<file path="config.mk">
export PLATFORM = ihp-sg13g2
export DESIGN_NAME = demux1_4_stream
export DESIGN_NICKNAME = d
export VERILOG_FILES = /design/src/rtl/demux1_4_stream.sv
export SDC_FILE = /design/constraint.sdc
export NUM_CORES = 1
export LEC_CHECK = 0
export BUFFER_PORTS_ARGS = -buffer_cell sg13g2_buf_2
export CAP_MARGIN = 20
export CORE_ASPECT_RATIO = 0.9
export CORE_MARGIN = 20
export CORE_UTILIZATION = 48
export DETAILED_ROUTE_END_ITERATION = 7
export PLACE_DENSITY_LB_ADDON = 0.3
export SYNTH_ARGS = -nofsm -noshare
export SYNTH_HDL_FRONTEND = slang
export SYNTH_SLANG_ARGS = --single-unit
</file>
<file path="constraint.sdc">
create_clock -name clk -period 0.9 [get_ports clk]
set_clock_uncertainty 0.1 [all_clocks]
set_input_delay 0.18 -clock clk [delete_from_list [all_inputs] [get_ports clk]]
set_output_delay 0.18 -clock clk [all_outputs]
set_load 0.05 [all_outputs]
</file>
<file path="src/rtl/demux1_4_stream.sv">
// demux1_4_stream: steers one valid/ready input stream into four independent
// single-entry output holding registers, selected per word by sel.
// Each channel keeps a wrapping count of the items it has delivered.

// One output channel: a single holding register plus its delivery counter.
module demux1_4_stream_chan #(
    parameter int WIDTH = 2,
    parameter int CNT_W = 8
) (
    input  logic             clk,
    input  logic             rst,
    input  logic             load_i,
    input  logic [WIDTH-1:0] data_i,
    input  logic             ready_i,
    output logic [WIDTH-1:0] data_o,
    output logic             valid_o,
    output logic [CNT_W-1:0] cnt_o
);
    logic [WIDTH-1:0] data_q, data_d;
    logic             valid_q, valid_d;
    logic [CNT_W-1:0] cnt_q, cnt_d;

    // Next state: a drain empties the slot and counts; a load in the same
    // cycle refills it, so back-to-back items see no bubble.
    always_comb begin
        data_d  = data_q;
        valid_d = valid_q;
        cnt_d   = cnt_q;
        if (valid_q && ready_i) begin
            valid_d = 1'b0;
            cnt_d   = cnt_q + CNT_W'(1);
        end
        if (load_i) begin
            data_d  = data_i;
            valid_d = 1'b1;
        end
    end

    // State registers; reset discards any held item without counting it.
    always_ff @(posedge clk) begin
        if (rst) begin
            data_q  <= '0;
            valid_q <= 1'b0;
            cnt_q   <= '0;
        end else begin
            data_q  <= data_d;
            valid_q <= valid_d;
            cnt_q   <= cnt_d;
        end
    end

    assign data_o  = data_q;
    assign valid_o = valid_q;
    assign cnt_o   = cnt_q;
endmodule

module demux1_4_stream #(
    parameter int WIDTH = 2,
    parameter int CNT_W = 8
) (
    input  logic               clk,
    input  logic               rst,
    input  logic [WIDTH-1:0]   d_in,
    input  logic [1:0]         sel,
    input  logic               in_valid,
    output logic               in_ready,
    output logic [WIDTH-1:0]   d0,
    output logic [WIDTH-1:0]   d1,
    output logic [WIDTH-1:0]   d2,
    output logic [WIDTH-1:0]   d3,
    output logic [3:0]         out_valid,
    input  logic [3:0]         out_ready,
    output logic [4*CNT_W-1:0] cnt_out
);
    localparam int NUM_CH = 4;

    logic [NUM_CH-1:0][WIDTH-1:0] ch_data;
    logic [NUM_CH-1:0]            ch_load;
    logic                         accept;

    // Only the addressed channel gates acceptance, so a stalled channel never
    // blocks words bound elsewhere. in_valid is deliberately not involved.
    assign in_ready = !out_valid[sel] || out_ready[sel];
    assign accept   = in_valid && in_ready;

    for (genvar k = 0; k < NUM_CH; k++) begin : g_ch
        assign ch_load[k] = accept && (sel == 2'(k));

        demux1_4_stream_chan #(
            .WIDTH (WIDTH),
            .CNT_W (CNT_W)
        ) u_chan (
            .clk     (clk),
            .rst     (rst),
            .load_i  (ch_load[k]),
            .data_i  (d_in),
            .ready_i (out_ready[k]),
            .data_o  (ch_data[k]),
            .valid_o (out_valid[k]),
            .cnt_o   (cnt_out[k*CNT_W +: CNT_W])
        );
    end

    assign d0 = ch_data[0];
    assign d1 = ch_data[1];
    assign d2 = ch_data[2];
    assign d3 = ch_data[3];
endmodule

</file>
<file path="ihp-sg13g2_excerpts/config.mk">
# Some lines of ihp-sg13g2/config.mk
# The design's config.mk overrides what is set with ?=.
export DONT_USE_CELLS += \
sg13g2_lgcp_1 \
sg13g2_sighold \
sg13g2_slgcp_1 \
sg13g2_dfrbp_2
export IO_PLACER_V ?= Metal2
export IO_PLACER_H ?= Metal3
export CORE_MARGIN ?= 17.5
export PLACE_DENSITY ?= 0.65
export MIN_ROUTING_LAYER    ?= Metal2
export MAX_ROUTING_LAYER    ?= Metal5
</file>
<file path="ihp-sg13g2_excerpts/tech.lef">
# Some lines of ihp-sg13g2/lef/sg13g2_tech.lef
LAYER Metal2
  TYPE ROUTING ;
  DIRECTION VERTICAL ;
  PITCH 0.48 ;
  WIDTH 0.20 ;
END Metal2
LAYER Metal3
  TYPE ROUTING ;
  DIRECTION HORIZONTAL ;
  PITCH 0.42 ;
  WIDTH 0.20 ;
END Metal3
LAYER Metal4
  TYPE ROUTING ;
  DIRECTION VERTICAL ;
  PITCH 0.48 ;
  WIDTH 0.20 ;
END Metal4
LAYER Metal5
  TYPE ROUTING ;
  DIRECTION HORIZONTAL ;
  PITCH 0.42 ;
  WIDTH 0.20 ;
END Metal5
# Some lines of ihp-sg13g2/lef/sg13g2_stdcell.lef
SITE CoreSite
  CLASS CORE ;
  SIZE 0.48 BY 3.78 ;
END CoreSite
</file>
<file path="ihp-sg13g2_excerpts/setRC.tcl">
# Some lines of ihp-sg13g2/setRC.tcl
# kohm/um and pF/um, for estimates until the routed wires are extracted.
set_layer_rc -layer Metal2 -resistance 2.53519E-03 -capacitance 1.69121E-04
set_layer_rc -layer Metal3 -resistance 1.54329E-03 -capacitance 1.82832E-04
set_layer_rc -layer Metal4 -resistance 6.31424E-04 -capacitance 1.66454E-04
set_layer_rc -layer Metal5 -resistance 6.84051E-04 -capacitance 8.57431E-05
set_wire_rc -signal -resistance 2.07259E-03 -capacitance 1.73072E-04
set_wire_rc -clock -resistance 2.48603E-03 -capacitance 1.44812E-04
</file>
<file path="ihp-sg13g2_excerpts/cells.lib">
/* An excerpt, not the whole library; the values are those that the flow read. It holds, for a
   selection of cell families, the type with the most instances after synthesis (run 1). Some cells
   of the worst setup path after layout (run 1) are included. Delay tables are given for some arcs
   of that path. The other tables are samples, cut to their first index points. Everything else is
   left out. */
/* ihp-sg13g2/lib/sg13g2_stdcell_typ_1p20V_25C.lib */
library (sg13g2_stdcell_typ_1p20V_25C) {
  delay_model : table_lookup;
  capacitive_load_unit (1,pf);
  leakage_power_unit : "1pW";
  time_unit : "1ns";
  voltage_unit : "1V";
  nom_temperature : 25;
  nom_voltage : 1.2;
  operating_conditions (sg13g2_stdcell_typ_1p20V_25C) {
    process : 1;
    temperature : 25;
    voltage : 1.2;
  }
  lu_table_template (TIMING_DELAY_7x7ds1) {
    variable_1 : input_net_transition;
    variable_2 : total_output_net_capacitance;
  }
  power_lut_template (passive_POWER_7x1ds1) {
    variable_1 : input_transition_time;
  }
  cell (sg13g2_buf_1) {
    area : 7.2576;
    cell_leakage_power : 110.317;
    pin (X) {
      direction : "output";
      function : "A";
      max_capacitance : 0.3;
    }
    pin (A) {
      direction : "input";
      capacitance : 0.00226339;
    }
  }
  cell (sg13g2_dfrbpq_1) {
    area : 48.9888;
    cell_leakage_power : 510.516;
    pin (Q) {
      direction : "output";
      function : "IQ";
      max_capacitance : 0.3;
    }
    pin (CLK) {
      direction : "input";
      capacitance : 0.00276968;
      internal_power () {
        rise_power (passive_POWER_7x1ds1) {
          index_1 ("0.0186, 0.0966, 0.174");
          values ( \
            "0.0110468, 0.0106605, 0.0106869" \
          );
        }
      }
    }
    pin (D) {
      direction : "input";
      capacitance : 0.00141962;
    }
    pin (RESET_B) {
      direction : "input";
      capacitance : 0.00508666;
    }
    ff (IQ,IQN) {
      clear : "RESET_B'";
      clocked_on : "CLK";
      next_state : "D";
    }
  }
  cell (sg13g2_dfrbpq_2) {
    area : 50.8032;
    pin (Q) {
      direction : "output";
      function : "IQ";
      max_capacitance : 0.6;
      timing () {
        related_pin : "CLK";
        timing_sense : non_unate;
        timing_type : rising_edge;
        cell_rise (TIMING_DELAY_7x7ds1) {
          index_1 ("0.0186, 0.0966, 0.174, 0.3294, 0.6408, 1.263, 2.5074");
          index_2 ("0.001, 0.0468, 0.078, 0.1296, 0.216, 0.36, 0.6");
          values ( \
            "0.167479, 0.239245, 0.282804, 0.354412, 0.474129, 0.673521, 1.006", \
            "0.205028, 0.276785, 0.320311, 0.392013, 0.511729, 0.711206, 1.04357", \
            "0.230715, 0.302456, 0.345941, 0.417511, 0.537241, 0.736556, 1.0695", \
            "0.269105, 0.340814, 0.384362, 0.455974, 0.575667, 0.774967, 1.10725", \
            "0.3243, 0.396061, 0.439583, 0.511148, 0.630938, 0.830225, 1.16242", \
            "0.400433, 0.47233, 0.515871, 0.587529, 0.707205, 0.906748, 1.23883", \
            "0.502744, 0.575123, 0.618683, 0.690349, 0.810033, 1.00941, 1.34157" \
          );
        }
      }
    }
    pin (CLK) {
      direction : "input";
      capacitance : 0.00277906;
    }
    pin (D) {
      direction : "input";
      capacitance : 0.00142328;
    }
    pin (RESET_B) {
      direction : "input";
      capacitance : 0.00513072;
    }
    ff (IQ,IQN) {
      clear : "RESET_B'";
      clocked_on : "CLK";
      next_state : "D";
    }
  }
  cell (sg13g2_mux4_1) {
    area : 38.1024;
    pin (X) {
      direction : "output";
      function : "(A0*(!S0*!S1))+(A1*(S0*!S1))+(A2*(!S0*S1))+(A3*(S0*S1))";
      max_capacitance : 0.3;
      timing () {
        related_pin : "A1";
        timing_sense : positive_unate;
        timing_type : combinational;
        cell_fall (TIMING_DELAY_7x7ds1) {
          index_1 ("0.0186, 0.0966, 0.174, 0.3294, 0.6408, 1.263, 2.5074");
          index_2 ("0.001, 0.0234, 0.039, 0.0648, 0.108, 0.18, 0.3");
          values ( \
            "0.161784, 0.241322, 0.280499, 0.340712, 0.43776, 0.597447, 0.862654", \
            "0.192336, 0.271941, 0.311543, 0.371484, 0.468442, 0.628528, 0.893394", \
            "0.216692, 0.296882, 0.336367, 0.396693, 0.493791, 0.653457, 0.920638", \
            "0.256637, 0.339078, 0.379203, 0.440079, 0.53723, 0.697211, 0.962652", \
            "0.315771, 0.403541, 0.445125, 0.50648, 0.6045, 0.764635, 1.03021", \
            "0.395719, 0.493291, 0.53735, 0.601182, 0.699297, 0.859966, 1.12575", \
            "0.497714, 0.614006, 0.662082, 0.730227, 0.83108, 0.993631, 1.25928" \
          );
        }
      }
    }
    pin (A0) {
      direction : "input";
      capacitance : 0.0027824;
    }
    pin (A1) {
      direction : "input";
      capacitance : 0.00275974;
    }
    pin (A2) {
      direction : "input";
      capacitance : 0.00278105;
    }
    pin (A3) {
      direction : "input";
      capacitance : 0.00284281;
    }
    pin (S0) {
      direction : "input";
      capacitance : 0.00824878;
    }
    pin (S1) {
      direction : "input";
      capacitance : 0.00501805;
    }
  }
  cell (sg13g2_nand2_1) {
    area : 7.2576;
    cell_leakage_power : 81.2456;
    pin (Y) {
      direction : "output";
      function : "!(A*B)";
      max_capacitance : 0.3;
    }
    pin (A) {
      direction : "input";
      capacitance : 0.00288593;
    }
    pin (B) {
      direction : "input";
      capacitance : 0.00297812;
    }
  }
  cell (sg13g2_nand2b_1) {
    area : 9.072;
    pin (Y) {
      direction : "output";
      function : "!(!A_N*B)";
      max_capacitance : 0.3;
      timing () {
        related_pin : "B";
        timing_sense : negative_unate;
        timing_type : combinational;
        cell_fall (TIMING_DELAY_7x7ds1) {
          index_1 ("0.0186, 0.0966, 0.174, 0.3294, 0.6408, 1.263, 2.5074");
          index_2 ("0.001, 0.0234, 0.039, 0.0648, 0.108, 0.18, 0.3");
          values ( \
            "0.0378554, 0.132506, 0.196462, 0.302053, 0.478916, 0.773413, 1.26427", \
            "0.0611691, 0.167966, 0.232847, 0.338875, 0.515902, 0.81089, 1.30158", \
            "0.0754259, 0.198831, 0.266945, 0.37446, 0.551809, 0.846785, 1.33795", \
            "0.0940075, 0.24977, 0.326231, 0.441276, 0.622631, 0.918241, 1.40941", \
            "0.118875, 0.329258, 0.423382, 0.556032, 0.754215, 1.0608, 1.55492", \
            "0.15409, 0.447406, 0.570418, 0.737968, 0.97323, 1.31611, 1.83709", \
            "0.205912, 0.609021, 0.783527, 1.00924, 1.31097, 1.72908, 2.32408" \
          );
        }
      }
    }
    pin (A_N) {
      direction : "input";
      capacitance : 0.00224218;
    }
    pin (B) {
      direction : "input";
      capacitance : 0.00302537;
    }
  }
  cell (sg13g2_nor2_1) {
    area : 7.2576;
    cell_leakage_power : 82.9235;
    pin (Y) {
      direction : "output";
      function : "!(A+B)";
      max_capacitance : 0.3;
    }
    pin (A) {
      direction : "input";
      capacitance : 0.00304068;
    }
    pin (B) {
      direction : "input";
      capacitance : 0.00291906;
    }
  }
  cell (sg13g2_xnor2_1) {
    area : 14.5152;
    cell_leakage_power : 194.767;
    pin (Y) {
      direction : "output";
      function : "!(A^B)";
      max_capacitance : 0.3;
    }
    pin (A) {
      direction : "input";
      capacitance : 0.00562179;
    }
    pin (B) {
      direction : "input";
      capacitance : 0.00508831;
    }
  }
}
</file>
---- Use of the excerpt's cells after synthesis (run 1) ----
cells by type
  cell type                      number  area of all instances (sq um)
  dfrbpq_1                       44      2155.5
  nor2_1                         36      261.3
  nand2_1                        17      123.4
  xnor2_1                        16      232.2
  buf_1                          9       65.3
  nand2b_1                       7       63.5
  mux4_1                         1       38.1
  types not in the excerpt (13)  76      838.3
  total                          206     3777.6

---- Cell delays on the worst setup path of the routed design (run 1) ----
Extracted parasitics: loads include the wires, and delays are computed at the effective capacitance, not at the whole load.
launch
  path type ............................... flip-flop to output port
  launch clock arrival .................... 0.2216 ns
arcs
  cell type  arc       edges         input wire delay (ns)  input transition (ns)  fanout  load (pF)  arc delay (ns)
  dfrbpq_2   CLK -> Q  rise -> rise  0.0000                 0.0418                 2       0.0135     0.1982
  nand2b_1   B -> Y    rise -> fall  0.0001                 0.0409                 2       0.0096     0.0821
  mux4_1     A1 -> X   fall -> fall  0.0001                 0.0684                 1       0.0136     0.2259
  buf_8      A -> X    fall -> fall  0.0002                 0.0706                 1       0.0561     0.1069
at the end point
  arrival time ............................ 0.8363 ns
  required time ........................... 0.6200 ns
  setup slack ............................. -0.2163 ns

==> impl_metrics.xml, run 1 <==
<?xml version="1.0" encoding="UTF-8"?>
<metrics>
  <group name="floorplanning">
    <metric name="start_util" unit="%">51.1</metric>
    <metric name="design.die.area" unit="sq mm">0.0166</metric>
    <metric name="tap-cell-count" unit="">0</metric>
    <metric name="floorplan.die.height" unit="um">124</metric>
    <metric name="dieWidth" unit="um">134</metric>
    <metric name="row_count" unit="">21</metric>
    <metric name="io_pins" unit="">56</metric>
    <metric name="core-area" unit="sq mm">0.00739</metric>
  </group>
  <group name="pwr">
    <metric name="power_dens_cells" unit="mW/mm^2">591</metric>
    <metric name="p_int" unit="mW">3.23</metric>
    <metric name="combPwrFrac" unit="%">8.1</metric>
    <metric name="power.sequential.fraction" unit="%">69.9</metric>
    <metric name="switching_share" unit="%">15.9</metric>
    <metric name="total_leakage_power" unit="nW">136</metric>
    <metric name="power.net_switching" unit="uW">610</metric>
    <metric name="vdd.ir_drop.worst" unit="mV">9.74</metric>
    <metric name="power_frac_clock" unit="%">22.0</metric>
  </group>
  <group name="worst_setup_path">
    <metric name="cp_data_arrival_time" unit="ns">0.84</metric>
    <metric name="setup.worst_path.start_class" unit="">flip-flop</metric>
    <metric name="critical_path.slowest_cell" unit="">mux4_1</metric>
    <metric name="required" unit="ns">0.62</metric>
    <metric name="critPathCaptureType" unit="">primary output</metric>
    <metric name="worst-path-max-fanout" unit="">2</metric>
    <metric name="critical_path.cell_chain" unit="">nand2b_1, mux4_1, buf_8</metric>
    <metric name="critical_path_class" unit="">reg2out</metric>
    <metric name="cp_slowest_stage_delay" unit="ns">0.23</metric>
  </group>
  <group name="yosys">
    <metric name="seq_area_frac_synth" unit="%">57.1</metric>
    <metric name="synth_common_cells" unit="">dfrbpq_1, nor2_1, nand2_1</metric>
    <metric name="yosysWarningCount" unit="">1</metric>
    <metric name="cell_type_with_the_highest_aggregate_area_in_the_netlist" unit="">dfrbpq_1</metric>
    <metric name="ys_ff_latch" unit="">44</metric>
    <metric name="yosys-top-cells-area" unit="">dfrbpq_1, nor2_1, xnor2_1</metric>
    <metric name="synth-main-ff-cell" unit="">dfrbpq_1</metric>
    <metric name="most_frequent_cell_after_synthesis" unit="">dfrbpq_1</metric>
    <metric name="ys_types" unit="">20</metric>
    <metric name="syn_avg_cell_area" unit="sq um">18.3</metric>
    <metric name="post_synth_inst_count" unit="">206</metric>
    <metric name="synth.cell_area" unit="sq mm">0.00378</metric>
    <metric name="top_cell_type_s_share_of_synthesized_area" unit="%">57.1</metric>
  </group>
  <group name="route">
    <metric name="dr_total_vias" unit="">1898</metric>
    <metric name="ant_nets" unit="">0</metric>
    <metric name="drc" unit="">0</metric>
    <metric name="viasPerCell" unit="">5.01</metric>
    <metric name="dr.pass1.iters" unit="">4</metric>
    <metric name="drtIter0Drc" unit="">66</metric>
    <metric name="drt-wirelength-per-cell" unit="um">24.3</metric>
    <metric name="finalWirelength" unit="mm">9.22</metric>
  </group>
  <group name="finish">
    <metric name="share_of_final_layout_standard_cells_stronger_than_drive_strength_1" unit="%">41.2</metric>
    <metric name="instances_no_fill" unit="">379</metric>
    <metric name="net_count_final" unit="">386</metric>
    <metric name="stdcell_area" unit="sq mm">0.00651</metric>
    <metric name="nFillCells" unit="">212</metric>
    <metric name="utilization" unit="%">88.0</metric>
    <metric name="antenna_cells" unit="">0</metric>
    <metric name="area_delta_synth_final" unit="%">72.2</metric>
  </group>
  <group name="sta">
    <metric name="min_period_over_period" unit="%">124</metric>
    <metric name="fmax" unit="MHz">896</metric>
    <metric name="drv_fanout" unit="">0</metric>
    <metric name="slew_headroom" unit="%">91.3</metric>
    <metric name="worst_pin_slew" unit="ns">0.218</metric>
    <metric name="final-hold-violation-count" unit="">0</metric>
    <metric name="fin_ws" unit="ns">-0.216</metric>
    <metric name="report.final.setup_viol" unit="">37</metric>
    <metric name="fin_crit" unit="ns">1.12</metric>
    <metric name="grt_setup_unrepaired" unit="">yes</metric>
    <metric name="timing_max_transition_violations_final" unit="">0</metric>
    <metric name="hold_slack" unit="ns">0.0552</metric>
  </group>
  <group name="global_route">
    <metric name="grt_start_max_net_pins" unit="">9</metric>
    <metric name="grtUsageTotal" unit="%">6.58</metric>
    <metric name="grt-ovfl-total" unit="">0</metric>
    <metric name="number_of_global_route_vias_before_repair" unit="">1834</metric>
    <metric name="number_of_antenna_violations_at_the_first_check_in_global_routing" unit="">0</metric>
    <metric name="global_route_wire_length_before_repair" unit="mm">12.0</metric>
  </group>
  <group name="hold_path">
    <metric name="path_category_of_the_worst_min_delay_check" unit="">in2reg</metric>
  </group>
  <group name="clock_tree">
    <metric name="clk_pin_slew_worst_paths" unit="ns">0.04</metric>
    <metric name="number_of_buffers_created_by_cts" unit="">9</metric>
    <metric name="worst_skew_pair.late_latency" unit="ns">0.23</metric>
    <metric name="cts_hold_buf" unit="">0</metric>
    <metric name="cts.path.max_buffers" unit="">2</metric>
    <metric name="cts_htree_levels" unit="">3</metric>
    <metric name="cts_tree" unit="">done</metric>
    <metric name="ctsRootBufferMaster" unit="">buf_4</metric>
    <metric name="clock_sinks" unit="">44</metric>
  </group>
  <group name="place">
    <metric name="numPortBuffers" unit="">55</metric>
    <metric name="post_place_instance_area" unit="sq mm">0.00488</metric>
    <metric name="detailedPlace.worstSlack" unit="ns">-0.145</metric>
    <metric name="dpl.hpwl" unit="mm">5.57</metric>
    <metric name="routabilityCongestion" unit="">0.504</metric>
    <metric name="placed_cells_incl_taps" unit="">334</metric>
  </group>
  <group name="run">
    <metric name="max-cap-violations" unit="">0</metric>
  </group>
  <group name="run_status">
    <metric name="run_status" unit="">finished with violations</metric>
    <metric name="violations" unit="">setup timing</metric>
  </group>
</metrics>
## worst max-delay path, delay by kind of cell, from the launching register on
family        cells  cell delay (ns)
buf+inv           1             0.11
mux               1             0.23
simple gates      1             0.08
flops             1             0.20
## logic make-up after synthesis
| kind of cell | Yosys count | synth area share, % |
|---|---|---|
| compound gates | 8 | 1.92 |
| flops | 44 | 57.1 |
| simple gates | 102 | 23.1 |
| buf+inv | 14 | 2.50 |
| xor+xnor | 32 | 12.3 |
| other cells | 1 | 0.192 |
| mux | 5 | 2.93 |
## repair_timing
action                                  CTS  global route
pin swaps                                14            15
gates resized for setup                  95            68
endpoints found under the setup margin   42            75
setup buffers                            19            16
## sequential cells by signal, indices dropped and copies added (netlist names)
signal	cells
g_ch.u_chan.cnt_o	32
g_ch.u_chan.data_o	8
g_ch.u_chan.valid_o	4
## placed cells by master (no fill, tap or decap), drive strengths merged
master    n
nand4     6
o21ai     2
mux2      4
buf     135
nand2b    9
xnor2    16
tiehi    44
nand2    17
dfrbpq   44
nand3    12
nor2     36
a21oi     6
inv       9
nor3     10
nor2b     8
mux4      1
and4      4
xor2     16
## final cells by class
type / count / area (sq um) / share of cell area (%)
Inverter: 5 / 29.0 / 0.446
Multi-Input combinational cell: 147 / 1640 / 25.2
Timing Repair Buffer: 124 / 2140 / 32.9
Sequential cell: 44 / 2210 / 33.9
Clock inverter: 4 / 21.8 / 0.335
Tie cell: 44 / 319 / 4.91
Clock buffer: 11 / 145 / 2.23
## layer usage
layer   routed length, um  GRT usage [%]
Metal4                184              0
Metal5                  0              0
Metal3               3550           9.39
Metal2               5480           18.0
## final timing paths
kind	start	to	slack, ns	depth (start not counted)
setup / recovery	g_ch[0].u_chan.valid_o$_SDFFE_PP0P_	in_ready	-0.22	3
hold / removal	rst	g_ch[3].u_chan.cnt_o[7]$_SDFFE_PP0P_	0.06	2
setup reg to reg	g_ch[3].u_chan.valid_o$_SDFFE_PP0P_	g_ch[3].u_chan.cnt_o[4]$_SDFFE_PP0P_	-0.17	6
hold reg to reg	g_ch[0].u_chan.cnt_o[7]$_SDFFE_PP0P_	g_ch[0].u_chan.cnt_o[7]$_SDFFE_PP0P_	0.23	2
## through the flow
| step | total power, mW | TNS (ns) |
|---|---|---|
| after detailed placement | 2.92 | -2.30 |
| after global routing | 3.96 | -4.58 |
| after floorplan | 2.84 | -0.566 |
| after global placement | 2.92 | -1.59 |
| after CTS | 3.81 | -1.63 |
| final | 3.84 | -2.69 |
## power groups by stage
| stage | clock network [mW] | logic [mW] | registers, mW |
|---|---|---|---|
| after floorplan | 0 | 0.0946 | 2.74 |
| after global placement | 0 | 0.204 | 2.72 |
| after detailed placement | 0 | 0.207 | 2.72 |
| after CTS | 0.858 | 0.266 | 2.68 |
| after global routing | 0.942 | 0.332 | 2.68 |
| final | 0.846 | 0.313 | 2.69 |
No activity file was read; power rests on OpenSTA's default activity.
==> run 2, diff against run 1 <==
--- a/config.mk
+++ b/config.mk
@@ -11,6 +11,7 @@
 export CORE_MARGIN = 20
 export CORE_UTILIZATION = 48
 export DETAILED_ROUTE_END_ITERATION = 7
+export GPL_TIMING_DRIVEN = 0
 export PLACE_DENSITY_LB_ADDON = 0.3
 export SYNTH_ARGS = -nofsm -noshare
 export SYNTH_HDL_FRONTEND = slang
==> run 2 against run 1 <==
Maximum frequency decreased by 0.11%. Design area shrank 16%. The run still ends with setup timing unresolved. Register-to-register slack about the same. Highest routed layer unchanged. Clock power grew 3.0%. Worst hold slack gained 0.0043 ns. Critical endpoint unchanged.
==> impl_metrics.xml, run 2 (synthesis results as in run 1) <==
<?xml version="1.0" encoding="UTF-8"?>
<metrics>
  <group name="clock_tree">
    <metric name="clock_sinks" unit="">44</metric>
    <metric name="cts_htree_levels" unit="">3</metric>
    <metric name="cts_tree" unit="">done</metric>
    <metric name="cts.path.max_buffers" unit="">2</metric>
    <metric name="number_of_buffers_created_by_cts" unit="">9</metric>
    <metric name="worst_skew_pair.late_latency" unit="ns">0.23</metric>
    <metric name="cts_hold_buf" unit="">0</metric>
    <metric name="clk_pin_slew_worst_paths" unit="ns">0.05</metric>
    <metric name="ctsRootBufferMaster" unit="">buf_4</metric>
  </group>
  <group name="worst_setup_path">
    <metric name="critical_path_cell_count" unit="">3</metric>
    <metric name="ff2ff_path_depth" unit="">7</metric>
    <metric name="critical_path.startpoint" unit="">g_ch[1].u_chan.valid_o$_SDFFE_PP0P_</metric>
    <metric name="timing.rr.end" unit="">g_ch[2].u_chan.cnt_o[7]$_SDFFE_PP0P_</metric>
    <metric name="worst_setup_path_endpoint" unit="">in_ready</metric>
    <metric name="worstReg2RegStart" unit="">g_ch[2].u_chan.valid_o$_SDFFE_PP0P_</metric>
    <metric name="cell_type_group_with_the_largest_total_delay_on_the_critical_path" unit="">multiplexers</metric>
    <metric name="worst-path-max-fanout" unit="">2</metric>
    <metric name="cp_slowest_stage_delay" unit="ns">0.22</metric>
    <metric name="setup.worst_path.start_class" unit="">flip-flop</metric>
    <metric name="required" unit="ns">0.62</metric>
    <metric name="critPathCaptureType" unit="">primary output</metric>
    <metric name="critical_path_class" unit="">reg2out</metric>
    <metric name="critical_path.cell_chain" unit="">nand2b_1, mux4_1, buf_4</metric>
    <metric name="critical_path.slowest_cell" unit="">mux4_1</metric>
    <metric name="timing.critical_path.buf_inv" unit="">1</metric>
    <metric name="cp_data_arrival_time" unit="ns">0.84</metric>
    <metric name="reg2reg_setup_slack" unit="ns">-0.16</metric>
  </group>
  <group name="pwr">
    <metric name="power_dens_cells" unit="mW/mm^2">693</metric>
    <metric name="vdd.ir_drop.worst" unit="mV">6.68</metric>
    <metric name="finalPower" unit="mW">3.78</metric>
    <metric name="total_leakage_power" unit="nW">163</metric>
  </group>
  <group name="floorplanning">
    <metric name="dieWidth" unit="um">134</metric>
    <metric name="tap-cell-count" unit="">0</metric>
    <metric name="start_util" unit="%">51.1</metric>
    <metric name="io_pins" unit="">56</metric>
    <metric name="row_count" unit="">21</metric>
    <metric name="core-area" unit="sq mm">0.00739</metric>
    <metric name="floorplan.die.height" unit="um">124</metric>
    <metric name="design.die.area" unit="sq mm">0.0166</metric>
  </group>
  <group name="finish">
    <metric name="antenna_cells" unit="">0</metric>
    <metric name="mostFrequentLayoutCells" unit="">tiehi, buf_2, nor2_1</metric>
    <metric name="largest_reg_flops" unit="">32</metric>
    <metric name="instances_no_fill" unit="">341</metric>
    <metric name="share_of_final_layout_standard_cells_stronger_than_drive_strength_1" unit="%">38.7</metric>
    <metric name="layout.cells.most_common" unit="">tiehi</metric>
    <metric name="net_count_final" unit="">347</metric>
    <metric name="nFillCells" unit="">314</metric>
    <metric name="area_delta_synth_final" unit="%">44.5</metric>
    <metric name="utilization" unit="%">73.9</metric>
  </group>
  <group name="route">
    <metric name="viasPerCell" unit="">4.80</metric>
    <metric name="metal2_length" unit="mm">4.37</metric>
    <metric name="dr_wl_metal3" unit="mm">3.13</metric>
    <metric name="drc" unit="">0</metric>
    <metric name="dr.pass1.iters" unit="">4</metric>
    <metric name="drt-wirelength-per-cell" unit="um">22.3</metric>
    <metric name="finalWirelength" unit="mm">7.60</metric>
    <metric name="ant_nets" unit="">0</metric>
    <metric name="metal4WireLength" unit="um">99</metric>
    <metric name="drtIter0Drc" unit="">72</metric>
    <metric name="dr_total_vias" unit="">1636</metric>
  </group>
  <group name="place">
    <metric name="placed_cells_incl_taps" unit="">307</metric>
    <metric name="routabilityCongestion" unit="">0.507</metric>
    <metric name="dpl.hpwl" unit="mm">5.68</metric>
    <metric name="numPortBuffers" unit="">54</metric>
  </group>
  <group name="sta">
    <metric name="report.final.setup_viol" unit="">31</metric>
    <metric name="min_period_over_period" unit="%">124</metric>
    <metric name="fin_crit" unit="ns">1.12</metric>
    <metric name="worst_pin_slew" unit="ns">0.221</metric>
    <metric name="drv_fanout" unit="">0</metric>
    <metric name="fin_ws" unit="ns">-0.218</metric>
    <metric name="grt_setup_unrepaired" unit="">yes</metric>
    <metric name="timing_max_transition_violations_final" unit="">0</metric>
    <metric name="slew_headroom" unit="%">91.2</metric>
    <metric name="final-hold-violation-count" unit="">0</metric>
    <metric name="fmax" unit="MHz">895</metric>
  </group>
  <group name="global_route">
    <metric name="number_of_global_route_vias_before_repair" unit="">1695</metric>
    <metric name="number_of_antenna_violations_at_the_first_check_in_global_routing" unit="">0</metric>
    <metric name="grt_start_max_net_pins" unit="">9</metric>
    <metric name="grtUsageTotal" unit="%">6.32</metric>
    <metric name="grt-ovfl-total" unit="">0</metric>
    <metric name="global_route_wire_length_before_repair" unit="mm">11.3</metric>
  </group>
  <group name="run_status">
    <metric name="violations" unit="">setup timing</metric>
    <metric name="run_status" unit="">finished with violations</metric>
  </group>
  <group name="hold_path">
    <metric name="path_category_of_the_worst_min_delay_check" unit="">in2reg</metric>
  </group>
  <group name="run">
    <metric name="max-cap-violations" unit="">0</metric>
  </group>
</metrics>
-- run 2: area by class of cell --
class                           instances  area (sq um)  area share, %
Sequential cell                        44          2200           40.3
Multi-Input combinational cell        147          1640           30.1
Timing Repair Buffer                   76          1020           18.7
Tie cell                               44           319           5.85
Clock buffer                           12           152           2.79
Buffer                                  9          72.6           1.33
Inverter                                5          29.0          0.532
Clock inverter                          4          21.8          0.399
-- run 2: metrics by stage --
| step | hold WS (ns) | setup slack [ns] | area [sq um] | TNS (ns) |
|---|---|---|---|---|
| after CTS | 0.0489 | -0.218 | 5100 | -1.91 |
| after detailed placement | 0.213 | -0.224 | 4640 | -3.66 |
| after floorplan | 0.185 | -0.0530 | 4130 | -0.566 |
| after global routing | 0.0522 | -0.266 | 5460 | -3.40 |
| after global placement | 0.192 | -0.192 | 4620 | -2.27 |
| final | 0.0595 | -0.218 | 5460 | -1.70 |
-- run 2: repair_timing --
item	CTS	global route
setup buffers	14	4
endpoints found under the setup margin	34	65
resized for setup	31	58
pin swaps	14	7
-- run 2: worst min path at each step --
stage,end,cells after the start,from
2_1_floorplan,g_ch[0].u_chan.data_o[1]$_SDFFE_PP0P_,2,d_in[1]
3_3_place_gp,g_ch[0].u_chan.data_o[0]$_SDFFE_PP0P_,2,g_ch[0].u_chan.data_o[0]$_SDFFE_PP0P_
3_5_place_dp,g_ch[1].u_chan.data_o[1]$_SDFFE_PP0P_,2,g_ch[1].u_chan.data_o[1]$_SDFFE_PP0P_
4_1_cts,g_ch[1].u_chan.data_o[1]$_SDFFE_PP0P_,3,d_in[1]
5_1_grt,g_ch[1].u_chan.data_o[1]$_SDFFE_PP0P_,3,d_in[1]
6_report,g_ch[0].u_chan.data_o[1]$_SDFFE_PP0P_,3,d_in[1]
-- run 2: routing by layer --
| metal | global-route usage, % | part of all wire (%) |
|---|---|---|
| Metal2 | 16.7 | 57 |
| Metal3 | 9.46 | 41 |
| Metal4 | 0 | 1.3 |
| Metal5 | 0 | 0 |
-- run 2: where the power goes --
part | switching [mW] | total [mW] | internal (mW)
logic | 0.137 | 0.228 | 0.0908
registers | 0.0113 | 2.68 | 2.67
clock network | 0.452 | 0.871 | 0.419
-- run 2: worst min-delay path, cell delays in order --
cell	delay, ns
buf_2	0.08
nand2_1	0.05
a21oi_2	0.05
==> run 3, diff against run 2 <==
--- a/config.mk
+++ b/config.mk
@@ -12,7 +12,7 @@
 export CORE_UTILIZATION = 48
 export DETAILED_ROUTE_END_ITERATION = 7
 export GPL_TIMING_DRIVEN = 0
-export PLACE_DENSITY_LB_ADDON = 0.3
+export PLACE_DENSITY = 0.87
 export SYNTH_ARGS = -nofsm -noshare
 export SYNTH_HDL_FRONTEND = slang
 export SYNTH_SLANG_ARGS = --single-unit
==> run 3 against run 2 <==
The run still ends with setup timing unresolved. Sequential cell count unchanged. Clock-buffer cell count is the same. Design area increased by 3.7%. Combinational power is 11% higher. Sequential power about the same. Routed wire length rose by 4.1%. First-iteration DRC count up 5.6%. Power up 0.54%. Highest routed layer unchanged.
==> impl_metrics.xml, run 3 (synthesis results as in run 1) <==
<?xml version="1.0" encoding="UTF-8"?>
<metrics>
  <group name="run_status">
    <metric name="run_status" unit="">finished with violations</metric>
    <metric name="violations" unit="">setup timing</metric>
  </group>
  <group name="sta">
    <metric name="fin_setup_tns" unit="ns">-2.46</metric>
    <metric name="final-hold-violation-count" unit="">0</metric>
    <metric name="fin_ws" unit="ns">-0.233</metric>
    <metric name="min_period_over_period" unit="%">126</metric>
    <metric name="fmax" unit="MHz">883</metric>
    <metric name="drv_fanout" unit="">0</metric>
    <metric name="grt_setup_unrepaired" unit="">yes</metric>
    <metric name="worst_pin_slew" unit="ns">0.207</metric>
    <metric name="slew_headroom" unit="%">91.8</metric>
    <metric name="timing_max_transition_violations_final" unit="">0</metric>
    <metric name="report.final.setup_viol" unit="">34</metric>
    <metric name="fin_crit" unit="ns">1.13</metric>
  </group>
  <group name="global_route">
    <metric name="number_of_global_route_vias_before_repair" unit="">1705</metric>
    <metric name="grt_start_max_net_pins" unit="">9</metric>
    <metric name="global_route_wire_length_before_repair" unit="mm">10.9</metric>
    <metric name="grt-ovfl-total" unit="">0</metric>
    <metric name="number_of_antenna_violations_at_the_first_check_in_global_routing" unit="">0</metric>
    <metric name="grtUsageTotal" unit="%">6.14</metric>
  </group>
  <group name="floorplanning">
    <metric name="start_util" unit="%">51.1</metric>
    <metric name="dieWidth" unit="um">134</metric>
    <metric name="design.die.area" unit="sq mm">0.0166</metric>
    <metric name="io_pins" unit="">56</metric>
    <metric name="core-area" unit="sq mm">0.00739</metric>
    <metric name="floorplan.die.height" unit="um">124</metric>
    <metric name="tap-cell-count" unit="">0</metric>
    <metric name="row_count" unit="">21</metric>
  </group>
  <group name="clock_tree">
    <metric name="clk_pin_slew_worst_paths" unit="ns">0.05</metric>
    <metric name="ctsRootBufferMaster" unit="">buf_4</metric>
    <metric name="cts_hold_buf" unit="">0</metric>
    <metric name="clock_sinks" unit="">44</metric>
    <metric name="worst_skew_pair.late_latency" unit="ns">0.23</metric>
    <metric name="cts.path.max_buffers" unit="">2</metric>
    <metric name="number_of_buffers_created_by_cts" unit="">9</metric>
    <metric name="cts_htree_levels" unit="">3</metric>
    <metric name="cts_tree" unit="">done</metric>
  </group>
  <group name="route">
    <metric name="drtIter0Drc" unit="">76</metric>
    <metric name="dr_wl_metal3" unit="mm">3.09</metric>
    <metric name="dr_total_vias" unit="">1697</metric>
    <metric name="dr.pass1.iters" unit="">4</metric>
    <metric name="metal2_length" unit="mm">4.62</metric>
    <metric name="finalWirelength" unit="mm">7.91</metric>
    <metric name="viasPerCell" unit="">4.86</metric>
    <metric name="drt-wirelength-per-cell" unit="um">22.7</metric>
    <metric name="drc" unit="">0</metric>
    <metric name="metal4WireLength" unit="um">201</metric>
    <metric name="ant_nets" unit="">0</metric>
  </group>
  <group name="run">
    <metric name="max-cap-violations" unit="">0</metric>
  </group>
  <group name="worst_setup_path">
    <metric name="cp_slowest_stage_delay" unit="ns">0.24</metric>
    <metric name="critPathCaptureType" unit="">primary output</metric>
    <metric name="worst-path-max-fanout" unit="">2</metric>
    <metric name="setup.worst_path.start_class" unit="">flip-flop</metric>
    <metric name="cp_data_arrival_time" unit="ns">0.85</metric>
    <metric name="critical_path.slowest_cell" unit="">mux4_1</metric>
    <metric name="required" unit="ns">0.62</metric>
    <metric name="critical_path.cell_chain" unit="">nand2b_1, mux4_1, buf_8</metric>
    <metric name="critical_path_class" unit="">reg2out</metric>
  </group>
  <group name="finish">
    <metric name="mostFrequentLayoutCells" unit="">tiehi, nor2_1, buf_2</metric>
    <metric name="stdcell_area" unit="sq mm">0.00566</metric>
    <metric name="share_of_final_layout_standard_cells_stronger_than_drive_strength_1" unit="%">38.4</metric>
    <metric name="largest_reg_flops" unit="">32</metric>
    <metric name="layout.cells.most_common" unit="">tiehi</metric>
    <metric name="antenna_cells" unit="">0</metric>
    <metric name="area_delta_synth_final" unit="%">49.9</metric>
    <metric name="net_count_final" unit="">355</metric>
  </group>
  <group name="place">
    <metric name="numPortBuffers" unit="">54</metric>
    <metric name="dpl.hpwl" unit="mm">5.55</metric>
    <metric name="post_place_instance_area" unit="sq mm">0.00464</metric>
    <metric name="routabilityCongestion" unit="">0.505</metric>
  </group>
  <group name="pwr">
    <metric name="total_leakage_power" unit="nW">158</metric>
    <metric name="power_dens_cells" unit="mW/mm^2">672</metric>
    <metric name="vdd.ir_drop.worst" unit="mV">3.58</metric>
  </group>
  <group name="hold_path">
    <metric name="path_category_of_the_worst_min_delay_check" unit="">in2reg</metric>
  </group>
</metrics>
-- run 3: cell types whose count changed in the layout (fill, tap and decap cells not counted) --
| cell | previous run | this run |
|---|---|---|
| buf_4 | 30 | 24 |
| buf_8 | 16 | 23 |
| nor2_1 | 32 | 34 |
| a21oi_2 | 2 | 3 |
| a21oi_1 | 4 | 3 |
| buf_16 | 0 | 2 |
| buf_2 | 34 | 33 |
| dfrbpq_1 | 18 | 17 |
| dfrbpq_2 | 26 | 27 |
| buf_1 | 17 | 23 |
| nor2_2 | 4 | 2 |
-- run 3: final timing paths --
| kind | from | endpoint | slack [ns] | cells after the start |
|---|---|---|---|---|
| min | d_in[1] | g_ch[1].u_chan.data_o[1]$_SDFFE_PP0P_ | 0.05 | 3 |
| min reg2reg | g_ch[1].u_chan.data_o[1]$_SDFFE_PP0P_ | g_ch[1].u_chan.data_o[1]$_SDFFE_PP0P_ | 0.21 | 2 |
| max reg2reg | g_ch[2].u_chan.valid_o$_SDFFE_PP0P_ | g_ch[2].u_chan.cnt_o[6]$_SDFFE_PP0P_ | -0.14 | 7 |
| max | g_ch[0].u_chan.valid_o$_SDFFE_PP0P_ | in_ready | -0.23 | 3 |
-- run 3: worst max-delay path: cells and delay by family (launching register included) --
| family | cells | cell delay [ns] |
|---|---|---|
| multiplexers | 1 | 0.24 |
| AND/OR/NAND/NOR | 1 | 0.08 |
| flip-flops | 1 | 0.19 |
| buffers and inverters | 1 | 0.11 |
-- run 3: timing repair --
action,4_1_cts,5_1_grt
setup buffers,18,9
resized for setup,41,67
pin swaps,12,12
endpoints found under the setup margin,37,69
endpoints found under the hold margin,0,0
-- run 3: power breakdown --
part | switching [mW] | internal (mW)
clock | 0.447 | 0.418
sequential | 0.0117 | 2.67
combinational | 0.143 | 0.109
-- run 3: through the flow --
step                std cells  total power [mW]  setup WS (ns)  hold slack, ns  util (%)
floorplan                 249              2.84        -0.0530           0.185         -
global placement          303              2.90         -0.157           0.192      62.4
detailed placement        307              2.91         -0.189           0.195      62.8
CTS                       341              3.79         -0.241          0.0386      70.1
global route              349              3.92         -0.296          0.0345      76.6
finish                    349              3.80         -0.233          0.0525      76.6
-- run 3: layout make-up --
type                       count  area [sq um]
clock buffer                  12           152
sequential                    44          2200
tie                           44           319
fill                         298          1730
clock inverter                 4          21.8
inverter                       5          29.0
buffer                         9           102
timing repair buffer          84          1190
multi-input combinational    147          1640
-- run 3: routing by layer --
metal,vias to the layer above,track usage [%],part of all wire [%]
Metal5,-,0,0
Metal4,0,0,2.5
Metal3,31,8.81,39
Metal2,718,16.7,58
Metal1,948,-,-
